**config.mk**
```make
export PLATFORM = asap7
export DESIGN_NAME = online_sub_r4_arb
export DESIGN_NICKNAME = d
export VERILOG_FILES = /design/src/rtl/online_sub_r4_arb.sv
export SDC_FILE = /design/constraint.sdc
export NUM_CORES = 1
export LEC_CHECK = 0
export BUFFER_PORTS_ARGS = -buffer_cell BUFx2_ASAP7_75t_R
export CAP_MARGIN = 20
export CORE_ASPECT_RATIO = 0.6
export CORE_MARGIN = 2.5
export CORE_UTILIZATION = 59
export CORNER = WC
export DETAILED_ROUTE_END_ITERATION = 16
export PLACE_DENSITY = 0.9
export RECOVER_POWER = 50
export SETUP_SLACK_MARGIN = 15.0
export SLEW_MARGIN = 0
export SYNTH_ARGS = -nofsm -noshare
export SYNTH_HDL_FRONTEND = slang
export SYNTH_SLANG_ARGS = --single-unit
```
**constraint.sdc**
```tcl
# times in ps, capacitances in fF
create_clock -name clk -period 2110 [get_ports clk]
set_clock_uncertainty 15 [all_clocks]
set_input_delay 422 -clock clk [delete_from_list [all_inputs] [get_ports clk]]
set_output_delay 422 -clock clk [all_outputs]
set_load 5 [all_outputs]
```
**src/rtl/online_sub_r4_arb.sv**
```systemverilog
// Scheduler and sequencer for the shared radix-4 online subtractor datapath.
// Picks one of two clients by round-robin and pulses a datapath clear.
// It then streams the client's digits MSD-first, followed by a zero flush digit.
// It collects the N+1 result digits and returns them with a one-cycle done pulse.
// For addition the y digits are negated, so one subtractor covers both operations.
//
// state | meaning
// IDLE  | waiting for a request, arbitration happens here
// CLR   | one-cycle datapath clear
// RUN   | N+1 enabled cycles: N operand digits plus one flush digit
// CAPT  | last result digit captured, datapath disabled
// DONE  | done pulse to the served client, round-robin pointer updated

module online_sub_r4_arb #(
    parameter int N = 8
) (
    input  logic               clk,
    input  logic               reset,
    input  logic [1:0]         i_req,
    input  logic [1:0]         i_op_sub,
    input  logic [3*N-1:0]     i_x0,
    input  logic [3*N-1:0]     i_y0,
    input  logic [3*N-1:0]     i_x1,
    input  logic [3*N-1:0]     i_y1,
    output logic [1:0]         o_gnt,
    output logic               o_busy,
    output logic [1:0]         o_done,
    output logic [3*(N+1)-1:0] o_result,
    output logic               o_dp_clr,
    output logic               o_dp_en,
    output logic [2:0]         o_dp_x,
    output logic [2:0]         o_dp_y,
    input  logic [2:0]         i_dp_z
);

    localparam int CW = $clog2(N + 1);
    localparam logic [CW-1:0] CNT_LAST = CW'(N);

    typedef enum logic [2:0] {
        S_IDLE = 3'd0,
        S_CLR  = 3'd1,
        S_RUN  = 3'd2,
        S_CAPT = 3'd3,
        S_DONE = 3'd4
    } state_t;

    state_t                r_state;
    state_t                w_state_nxt;
    logic [CW-1:0]         r_cnt;
    logic [CW-1:0]         w_cnt_nxt;
    logic [1:0]            r_gnt;
    logic [1:0]            w_gnt_nxt;
    logic                  r_op_sub;
    logic                  w_op_sub_nxt;
    logic                  r_last;
    logic                  w_last_nxt;
    logic                  w_win;

    logic                  r_busy;
    logic [1:0]            r_done;
    logic [3*(N+1)-1:0]    r_result;
    logic                  r_dp_clr;
    logic                  r_dp_en;
    logic [2:0]            r_dp_x;
    logic [2:0]            r_dp_y;

    logic                  w_busy_nxt;
    logic [1:0]            w_done_nxt;
    logic [3*(N+1)-1:0]    w_result_nxt;
    logic                  w_dp_clr_nxt;
    logic                  w_dp_en_nxt;
    logic [2:0]            w_dp_x_nxt;
    logic [2:0]            w_dp_y_nxt;
    logic [3*N-1:0]        w_x_shift;
    logic [3*N-1:0]        w_y_shift;
    logic [2:0]            w_y_dig;
    logic                  w_capt;

    // Round-robin winner: on contention the client not served last wins.
    assign w_win = (i_req == 2'b11) ? ~r_last : i_req[1];

    // State register plus all registered outputs; every output clears on reset.
    always_ff @(posedge clk or posedge reset) begin
        if (reset) begin
            r_state  <= S_IDLE;
            r_cnt    <= '0;
            r_gnt    <= 2'b00;
            r_op_sub <= 1'b0;
            r_last   <= 1'b1;
            r_busy   <= 1'b0;
            r_done   <= 2'b00;
            r_result <= '0;
            r_dp_clr <= 1'b0;
            r_dp_en  <= 1'b0;
            r_dp_x   <= 3'd0;
            r_dp_y   <= 3'd0;
        end else begin
            r_state  <= w_state_nxt;
            r_cnt    <= w_cnt_nxt;
            r_gnt    <= w_gnt_nxt;
            r_op_sub <= w_op_sub_nxt;
            r_last   <= w_last_nxt;
            r_busy   <= w_busy_nxt;
            r_done   <= w_done_nxt;
            r_result <= w_result_nxt;
            r_dp_clr <= w_dp_clr_nxt;
            r_dp_en  <= w_dp_en_nxt;
            r_dp_x   <= w_dp_x_nxt;
            r_dp_y   <= w_dp_y_nxt;
        end
    end

    // Next-state logic: sequencing, grant latch and round-robin pointer.
    always_comb begin
        w_state_nxt  = r_state;
        w_cnt_nxt    = r_cnt;
        w_gnt_nxt    = r_gnt;
        w_op_sub_nxt = r_op_sub;
        w_last_nxt   = r_last;
        case (r_state)
            S_IDLE: begin
                if (|i_req) begin
                    w_state_nxt  = S_CLR;
                    w_cnt_nxt    = '0;
                    w_gnt_nxt    = w_win ? 2'b10 : 2'b01;
                    w_op_sub_nxt = i_op_sub[w_win];
                end
            end
            S_CLR: begin
                w_state_nxt = S_RUN;
                w_cnt_nxt   = '0;
            end
            S_RUN: begin
                if (r_cnt == CNT_LAST) begin
                    w_state_nxt = S_CAPT;
                    w_cnt_nxt   = '0;
                end else begin
                    w_cnt_nxt = r_cnt + 1'b1;
                end
            end
            S_CAPT: begin
                w_state_nxt = S_DONE;
            end
            S_DONE: begin
                w_state_nxt = S_IDLE;
                w_gnt_nxt   = 2'b00;
                w_last_nxt  = r_gnt[1];
            end
            default: begin
                w_state_nxt = S_IDLE;
                w_cnt_nxt   = '0;
                w_gnt_nxt   = 2'b00;
            end
        endcase
    end

    // Output logic: decode the upcoming state so every output leaves a flop.
    always_comb begin
        w_busy_nxt   = (w_state_nxt != S_IDLE);
        w_done_nxt   = (w_state_nxt == S_DONE) ? w_gnt_nxt : 2'b00;
        w_dp_clr_nxt = (w_state_nxt == S_CLR);
        w_dp_en_nxt  = (w_state_nxt == S_RUN);
        // Shift the selected operand so the digit for this count sits at the top.
        w_x_shift    = (w_gnt_nxt[1] ? i_x1 : i_x0) << (3 * w_cnt_nxt);
        w_y_shift    = (w_gnt_nxt[1] ? i_y1 : i_y0) << (3 * w_cnt_nxt);
        w_y_dig      = w_y_shift[3*N-1 -: 3];
        w_dp_x_nxt   = 3'd0;
        w_dp_y_nxt   = 3'd0;
        if (w_state_nxt == S_RUN && w_cnt_nxt != CNT_LAST) begin
            w_dp_x_nxt = w_x_shift[3*N-1 -: 3];
            // Two's-complement negation; -4 (3'b100) maps onto itself.
            w_dp_y_nxt = w_op_sub_nxt ? w_y_dig : (~w_y_dig + 3'd1);
        end
        // dp_z is valid the cycle after each enabled edge: RUN cnt>=1 and CAPT.
        w_capt       = (r_state == S_RUN && r_cnt != '0) || (r_state == S_CAPT);
        w_result_nxt = w_capt ? {r_result[3*N-1:0], i_dp_z} : r_result;
    end

    assign o_gnt    = r_gnt;
    assign o_busy   = r_busy;
    assign o_done   = r_done;
    assign o_result = r_result;
    assign o_dp_clr = r_dp_clr;
    assign o_dp_en  = r_dp_en;
    assign o_dp_x   = r_dp_x;
    assign o_dp_y   = r_dp_y;

endmodule
```
==> metrics.txt, run 1 <==
share of layout cells above drive strength 1=46.1%; Critical Path AT=1115 ps; Reg-to-Reg Start=r_state[0]; Critical Path Source Type=input pin; Lkg Pwr=812 nW; Mapped Area=67.4 um2; Via density=7.52; Synth area leaders=DFFASRHQNx1 (28%), AND2x2 (9.0%), AO21x1 (8.0%), NAND2x1 (6.7%), OA21x2 (5.4%); Async S/R FF share, synth=100%; Core ar.=107 um2; H-tree levels=2; Tmin final=1073 ps; crit-path max cell delay=106 ps; FF+latch count, synth=49; Slew Limit Fails=79; top routing layer used=M6; Final Hold Violating Endpoints=0; die width=18.8 um; status=finished with violations; Hold Crit Start=r_op_sub; ANT nets after route=0; # rows=29; pin count of the biggest net entering global routing=53; hold crit path type=reg2reg; initial core utilization=62.8%; first-pass GRT wire length=2770 um; area delta synth->final=17.3%; post-cts sizing count=0; RSZ-0062 raised after global routing=no; DRT Pass-1 Iters=4; I/O Buffers=144; Total Routing Usage GR=8.51%; Ys Warns=1; most frequent cell after synthesis=AND2x2; detailed-route via count=5904; wl on M2=584 um; post-route worst setup slack=1037 ps; Hold Buf Count CTS=0; I/O pins=145; ys flop type=DFFASRHQNx1; Hold Path Stages=1; area leader, netlist=DFFASRHQNx1; vias in the first global route=5240; Die H=13.3 um; grt ovf=0; failing checks=slew limit; M4 wire len=379 um; post-synthesis sequential area ratio=27.6%; synthesized area per cell=0.119 um2; Antenna diodes=0; Placer Congestion=0.622; Final Total Pwr=0.268 mW; VDD IR max=1040 uV; 1st-iter DRT viols=250; slowest stage cell on the critical path=XNOR2x2; critical-path cell list=BUFx2, OA21x2, OR2x2, AO21x1, AND2x4, INVx3, XNOR2x2, OA211x2, OR3x1, NAND2x1, OA211x2, XNOR2x1, AND2x4; clock latency at the later pin of the worst-skew pair=85 ps; Clk pin slew, worst setup/hold paths=41 ps; Final Cycle Share=50.8%; Worst Path Class, Setup=in2reg; Routed WL=1840 um; Post-Syn Instances=565; Root Driver=BUFx4; Synth top area share=27.6%; fin nets=831; Fmax=0.932 GHz; required time of the critical path=2152 ps; power per standard cell area=3390 nW/um2; CTS sink cnt=49; Setup Viol. Count Final=0; Max-slew headroom=-5.39%; CTS buffer count=5; cell count of the worst reg-to-reg path=12; M3 wire length=755 um; DP HPWL=1540 um; CP Launch Point=i_req[1]; Longest Clk Path Bufs=2; Crit. End Element=register; actual slew at the worst max-slew pin=337 ps; max_cap viols=0; residual DRC count=0; pre-CTS setup slack=963 ps; critical path peak fanout=37; WL/cell=2.34 um; Commonest cells post-synth=AND2x2 (69), AO21x1 (62), INVx1 (57), NAND2x1 (52), DFFASRHQNx1 (49); setup bufs post-CTS=0; Synth cell types=45; Setup TNS Final=0 ps; CTS tree=built; Die ar.=250 um2
==> cell families after synthesis <==
logic type | Yosys count | synth area share (%)
AND/OR/NAND/NOR | 204 | 27.4
AO/OA/AOI/OAI | 199 | 33.3
buffers and inverters | 104 | 9.69
flip-flops | 49 | 27.6
XOR/XNOR | 8 | 1.97
other | 1 | 0.0649
==> cells in the final DEF (no fill, tap or decap), types with 3 or more instances in the layout <==
master	netlist	final
BUFx2	29	148
AND2x2	69	69
AO21x1	62	62
INVx1	57	57
NAND2x1	52	52
DFFASRHQNx1	49	49
TIEHIx1	1	49
OA21x2	36	36
OA211x2	29	29
AOI21x1	22	22
OR3x1	21	21
OR2x2	18	18
AND3x1	14	14
NOR2x1	13	13
OAI21x1	10	10
AO221x1	8	8
AND4x1	6	6
AO22x1	6	6
OA22x2	5	5
AOI211x1	5	5
BUFx4	0	5
AO32x1	4	4
INVx2	3	3
AND2x4	3	3
XOR2x2	3	3
NAND3x1	3	3
OR4x1	3	3
XNOR2x1	3	3
==> critical path: cells and delay by family <==
kind | cells | cell delay, ps
xor gates and xnor gates | 2 | 141
and+or+nand+nor | 5 | 210
buffers and inverters | 2 | 122
AOI/OAI and AO/OA | 4 | 206
==> per-stage QoR <==
step | utilization [%] | instance area (um2) | hold WS (ps) | std cells
2_1_floorplan | - | 69.5 | 65.5 | 613
3_3_place_gp | 73.0 | 78.4 | 71.4 | 777
3_5_place_dp | 73.0 | 78.4 | 70.7 | 777
4_1_cts | 73.7 | 79.1 | 69.8 | 785
5_1_grt | 73.6 | 79.1 | 71.2 | 785
6_report | 73.6 | 79.1 | 69.2 | 785
==> registers in the layout, summed over array words and instances (netlist names) <==
signal and count:
o_gnt 2, o_dp_en 1, o_done 2, o_dp_clr 1, r_state 3, o_dp_x 3, o_dp_y 3, o_result 27
r_last 1, o_busy 1, r_op_sub 1, r_cnt 4
==> path summary, 6_finish.rpt <==
check | to | slack, ps
worst max register to register | o_dp_y[2] | 1217
max in group asynchronous | r_last | 1422
worst min-delay path | r_op_sub | 69
worst max-delay path | o_dp_y[2] | 1037
min in group asynchronous | o_result[24] | 404
worst min register to register | r_op_sub | 69
==> power breakdown <==
part | switching [mW] | internal [mW] | total (mW)
combinational | 0.112 | 0.103 | 0.216
clock | 0.00697 | 0.00413 | 0.0111
sequential | 0.00814 | 0.0333 | 0.0416
==> final cells by class <==
| class | count | area [um2] |
|---|---|---|
| sequential | 49 | 18.6 |
| tie | 49 | 2.14 |
| clock inverter | 2 | 0.175 |
| multi-input combinational | 411 | 42.3 |
| timing repair buffer | 147 | 10.7 |
| clock buffer | 6 | 0.583 |
| inverter | 63 | 2.93 |
| tap | 58 | 1.69 |
| fill | 586 | 28.3 |
==> routing by layer <==
metal  vias to the layer above  track usage (%)
M3                         603             14.6
M2                        2991             19.1
M5                           2             3.10
M1                        2205                -
M6                           0                0
M7                           -                0
M4                         103             5.24
Note: power is estimated with default switching activity, not from simulation.
==> run 2: changes to the inputs <==
Settings changed: CORE_UTILIZATION 59 to 55, PLACE_DENSITY 0.9 to 0.85.
Clock period 2110 ps to 1100 ps, I/O delays scaled along.
==> run 2 against run 1 <==
The run now ends clean. Non-clock buffer count increased by 2. Design area increased by 0.53%. Setup slack got worse by 790 ps. Flip-flop and latch count unchanged. Total power increased by 92%. Global-route usage decreased by 0.43 points. Sequential share of layout area decreased by 0.12 points. Register-to-register slack got worse by 970 ps. Cell count increased by 0.76%. Critical endpoint unchanged. Combinational power increased by 90%.
==> metrics.txt, run 2 (synthesis results as in run 1) <==
required time of the critical path=1143 ps (-1009 ps); Final Hold Violating Endpoints=0 (unchanged); Hold Crit Start=r_op_sub; clock latency at the later pin of the worst-skew pair=85 ps (about the same); Critical Path Source Type=register; WL/cell=2.28 um (-2.8%); fin nets=833 (+0.24%); hold crit path type=reg2reg; Core ar.=119 um2 (+11%); Via density=7.37 (-2.0%); Slew Limit Fails=0 (-100%); max_cap viols=0 (unchanged); post-cts sizing count=0 (unchanged); Lkg Pwr=818 nW (+0.79%); Longest Clk Path Bufs=2 (unchanged); wl on M2=640 um (+9.6%); initial core utilization=56.7% (-6.1 points); pin count of the biggest net entering global routing=46 (-13%); Final Hold Slack=70.3 ps (+1.13 ps); most common cell after layout, fill and taps aside=BUFx2; actual slew at the worst max-slew pin=303 ps (-34.0 ps); DP HPWL=1490 um (-2.9%); status=completed; I/O pins=145 (unchanged); Die ar.=262 um2 (+4.9%); H-tree levels=2 (unchanged); Max-slew headroom=5.23% (+11 points); Die H=13.6 um (+2.2%); Setup Viol. Count Final=0 (unchanged); M3 wire length=744 um (-1.5%); Setup TNS Final=0 ps (unchanged); Clk pin slew, worst setup/hold paths=43 ps (+2 ps); die width=19.3 um (+2.6%); Antenna diodes=0 (unchanged); CTS buffer count=5 (unchanged); I/O Buffers=144 (unchanged); DRT Pass-1 Iters=4 (unchanged); Total Routing Usage GR=8.09% (-0.43 points); Critical Path AT=897 ps (-218 ps); critical path peak fanout=21 (-43%); Util after Layout=66.9% (-6.8 points); CP Launch Point=r_cnt[0]; Hold Buf Count CTS=0 (unchanged); Root Driver=BUFx4; residual DRC count=0 (unchanged); Crit. End Element=register; # rows=31 (+6.9%); max reg flops=27 (unchanged); M4 wire len=291 um (-23%); Tmin final=854 ps; first-pass GRT wire length=2780 um (+0.58%); Worst Path Class, Setup=reg2reg; Reg-to-Reg Start=r_cnt[0]; 1st-iter DRT viols=239 (-4.4%); detailed-route via count=5831 (-1.2%); area delta synth->final=17.9%; grt ovf=0 (unchanged); CTS sink cnt=49 (unchanged); setup bufs post-CTS=0 (unchanged); Placer Congestion=0.610 (-1.9%); fillers=659 (+12%); vias in the first global route=5394 (+2.9%); RSZ-0062 raised after global routing=no; Routed WL=1800 um (-2.1%); ANT nets after route=0 (unchanged); VDD IR max=2320 uV (+120%); Final Cycle Share=77.6%; Fmax=1.17 GHz; highest-count cells in the layout ignoring fill and taps=BUFx2 (149), AND2x2 (69), AO21x1 (62); share of layout cells above drive strength 1=46.2% (+0.15 points); power per standard cell area=6470 nW/um2 (+91%); CTS tree=built
==> run 2: changes by cell type in the layout (fill, tap and decap cells not counted), sizes merged <==
cell,before,now
BUF,153,156
INV,65,64
==> run 2: area by class of cell <==
cell class	count	area (um2)	area share, %
Clock inverter	1	0.117	0.147
Multi-Input combinational cell	411	42.3	53.2
Clock buffer	7	0.787	0.990
Tap cell	62	1.81	2.27
Sequential cell	49	18.6	23.4
Tie cell	49	2.14	2.70
Timing Repair Buffer	149	10.9	13.7
Inverter	63	2.93	3.69
==> run 2: critical path: stages, from the launching register on <==
cell and delay (ps):
DFFASRHQNx1 156, INVx1 81, AO21x1 45, AO21x1 43
AOI211x1 98, XOR2x2 141, AO221x1 67, NOR2x1 18
OR3x1 44, OA211x2 58, XNOR2x1 22, AND2x4 30
==> run 2: path summary, 6_finish.rpt <==
| kind | endpoint | slack (ps) | depth (start not counted) |
|---|---|---|---|
| min | r_op_sub | 70 | 1 |
| max in group asynchronous | r_last | 685 | 3 |
| min in group asynchronous | o_dp_x[1] | 124 | 2 |
| max | o_dp_y[2] | 246 | 11 |
| max reg2reg | o_dp_y[2] | 246 | 11 |
| min reg2reg | r_op_sub | 70 | 1 |
==> run 2: through the flow <==
stage	setup slack, ps	instance area [um2]	instances	total power [mW]
final	246	79.5	791	0.514
after floorplan	338	69.5	613	0.449
after global routing	225	79.5	791	0.536
after global placement	196	78.6	783	0.481
after detailed placement	187	78.6	783	0.487
after CTS	258	79.5	791	0.512
==> run 2: report_power, final <==
group          total, mW  switching [mW]  internal (mW)
logic              0.411           0.214          0.196
registers         0.0794          0.0154         0.0639
clock network     0.0242          0.0135         0.0107
total              0.514           0.243          0.271
==> run 2: routing by layer <==
layer	GRT usage, %	vias to the layer above	share of wire, %
M1	-	2209	-
M6	0	0	0
M5	3.03	2	7.0
M3	14.4	549	41
M2	18.6	2961	36
M7	0	-	0
M4	3.70	110	16
==> run 3: changes to the inputs <==
Settings changed: ABC_AREA from default to 1, CORE_UTILIZATION 55 to 51, PLACE_DENSITY 0.85 to 0.81.
Clock period 1100 ps to 781 ps, I/O delays scaled along.
==> run 3 against run 2 <==
Area after synthesis grew 19%. Register-to-register slack got worse by 200 ps. First-iteration DRC count down 47%. Sequential share of layout area shrank 3.9 points. Non-clock buffer count grew 37. Design area rose by 20%. Critical path depth grew 4. Synthesized cell count rose by 27%. Setup slack lost 200 ps. Critical path type unchanged. Critical endpoint unchanged.
==> metrics.txt, run 3 <==
most frequent cell after synthesis=OAI21x1; slowest stage cell on the critical path=DFFASRHQNx1; first-pass GRT wire length=3150 um (+13%); CP Launch Point=r_state[0]; Hold Buf Count CTS=0 (unchanged); Core ar.=153 um2 (+28%); hold crit path type=in2reg; cell repeated most along the worst path=OAI21x1; Synth area leaders=DFFASRHQNx1 (23%), OAI21x1 (16%), NAND2x1 (10%), NOR2x1 (9.3%), AOI21x1 (8.1%); status=completed; clock latency at the later pin of the worst-skew pair=86 ps (about the same); # rows=35 (+13%); M2 usage=17.6% (-0.98 points); Setup Viol. Count Final=0 (unchanged); I/O Buffers=144 (unchanged); required time of the critical path=825 ps (-318 ps); M4 Usage GRT=3.54% (-0.16 points); max_cap viols=0 (unchanged); critical-path cell list=BUFx2, NAND3x2, INVx2, NAND3x1, NAND2x2, BUFx3, OAI21x1, NAND2x1, AOI21x1, AOI21x1, AND2x2, OAI21x1, OAI21x1, NAND2x1, NAND2x2; Final Cell Area=95.5 um2 (+20%); initial core utilization=52.7% (-4.1 points); most common cell after layout, fill and taps aside=BUFx2; die width=21.2 um (+9.9%); Synth cell types=30 (-33%); max reg flops=27 (unchanged); residual DRC count=0 (unchanged); 1st-iter DRT viols=127 (-47%); Mapped Area=80.3 um2 (+19%); Antenna diodes=0 (unchanged); Via density=6.77 (-8.2%); post-synthesis sequential area ratio=23.1% (-4.4 points); Critical Path AT=781 ps (-116 ps); Tmin final=737 ps (-117 ps); share of layout cells above drive strength 1=27.6% (-19 points); GR peak layer=M2; DRT Pass-1 Iters=4 (unchanged); ANT nets after route=0 (unchanged); grt ovf=0 (unchanged); H-tree levels=2 (unchanged); Commonest cells post-synth=OAI21x1 (112), INVx1 (110), NAND2x1 (95), NOR2x1 (85), AO21x1 (62); Total Routing Usage GR=7.73% (-0.36 points); WL/cell=2.05 um (-9.9%); area leader, netlist=DFFASRHQNx1; CTS tree=built; Ys Warns=1 (unchanged); Crit. End Element=register; Slew Limit Fails=0 (unchanged); CTS buffer count=5 (unchanged); synthesized area per cell=0.112 um2 (-6.1%); placed insts=967 (+23%); highest-count cells in the layout ignoring fill and taps=BUFx2 (176), OAI21x1 (112), INVx1 (109); Reg-to-Reg Start=r_state[0]; pin count of the biggest net entering global routing=35 (-24%); Fmax=1.36 GHz (+16%); critical path peak fanout=22 (+4.8%); Synth top area share=23.1% (-4.4 points); Max-slew headroom=24.2% (+19 points); Async S/R FF share, synth=100% (unchanged); WP buf/inv=3 (+2); actual slew at the worst max-slew pin=243 ps (-60.6 ps); vias in the first global route=6021 (+12%); FF+latch count, synth=49 (unchanged); Longest Clk Path Bufs=2 (unchanged); Placed Area=93.9 um2 (+19%); area delta synth->final=18.9%; Worst Path Class, Setup=reg2reg; Util after Layout=62.6% (-4.3 points); Die ar.=312 um2 (+19%); RSZ-0062 raised after global routing=no; Hold Crit Start=i_dp_z[0]; ys flop type=DFFASRHQNx1; Clk pin slew, worst setup/hold paths=40 ps (-3 ps); Final Hold Violating Endpoints=0 (unchanged); fin nets=1020 (+22%); CTS sink cnt=49 (unchanged); crit-path max cell delay=132 ps (-24 ps); M4 wire len=315 um (+8.2%); Non-Filler Instances=986 (+25%); Critical Path Source Type=register; M3 global-route usage=13.7% (-0.67 points); Die H=14.7 um (+8.4%); DP HPWL=1730 um (+16%); Root Driver=BUFx4; wl on M2=702 um (+9.7%); detailed-route via count=6671 (+14%); Setup TNS Final=0 ps (unchanged); kind of cell adding the most delay to the critical path=simple AND/OR/NAND/NOR gates; I/O pins=145 (unchanged); Placer Congestion=0.571 (-6.5%); M3 wire length=866 um (+16%); Post-Syn Instances=717 (+27%); Final Cycle Share=94.4% (+17 points); Routed WL=2020 um (+12%)
run 3: cell count changes in the layout (fill, tap and decap cells not counted), sizes merged, moves of 18 or more:
cell,delta
OR2,-18
OAI21,+102
NOR2,+79
OA211,-29
NAND2,+51
BUF,+37
AOI21,+34
INV,+53
OR3,-18
OA21,-25
AND2,-52
run 3: path summary, 6_finish.rpt:
path | to | slack (ps) | cells after the start
max in group asynchronous | o_result[4] | 425 | 3
setup reg to reg | o_dp_y[2] | 44 | 15
setup / recovery | o_dp_y[2] | 44 | 15
hold reg to reg | o_result[18] | 93 | 2
hold / removal | o_result[0] | 83 | 2
min in group asynchronous | o_dp_y[0] | 108 | 2
run 3: worst register-to-register path: stages, from the launching register on:
cell and delay, ps:
DFFASRHQNx1 132, BUFx2 57, NAND3x2 29, INVx2 34, NAND3x1 31, NAND2x2 52, BUFx3 86, OAI21x1 48
NAND2x1 41, AOI21x1 22, AOI21x1 31, AND2x2 40, OAI21x1 25, OAI21x1 28, NAND2x1 24, NAND2x2 17
run 3: cell type report:
type / instances / area (um2)
clock buffers: 7 / 0.758
clock inverters: 1 / 0.0729
fillers: 869 / 57.1
inverters: 116 / 5.19
multi-input cells: 508 / 52.8
flip-flops and latches: 49 / 18.6
well taps: 70 / 2.04
tie cells: 49 / 2.14
repair buffers: 186 / 14.0
run 3: logic make-up (layout without fill, tap and decap cells):
logic type / count (synthesis) / in the layout / share of synthesized area [%]
AOI/OAI and AO/OA: 264 / 264 / 36.5
xor gates and xnor gates: 3 / 3 / 0.599
buffers and inverters: 159 / 310 / 11.2
DFF: 49 / 49 / 23.1
other: 1 / 49 / 0.0544
and+or+nand+nor: 241 / 241 / 28.6
run 3: through the flow:
stage          hold WS [ps]  worst slack, ps
2_1_floorplan          93.8              105
3_3_place_gp           96.6             41.6
3_5_place_dp           97.6             33.2
4_1_cts                73.8             34.6
5_1_grt                75.6             14.1
6_report               82.9             44.1
run 3: timing repair:
action	4_1_cts	5_1_grt
setup buffers	0	11
hold endpoints to repair	0	0
gates resized for setup	0	0
endpoints found under the setup margin	0	2
run 3: per-layer routing:
metal	part of all wire, %	vias to the layer above
M1	-	2649
M2	35	3399
M3	43	510
M4	16	113
M5	6.9	0
M6	0	0
M7	0	-
Power of run 3 is left out: the tool's default activity adds up to more than one toggle a clock period on the data nets, which glitch-free logic cannot reach.
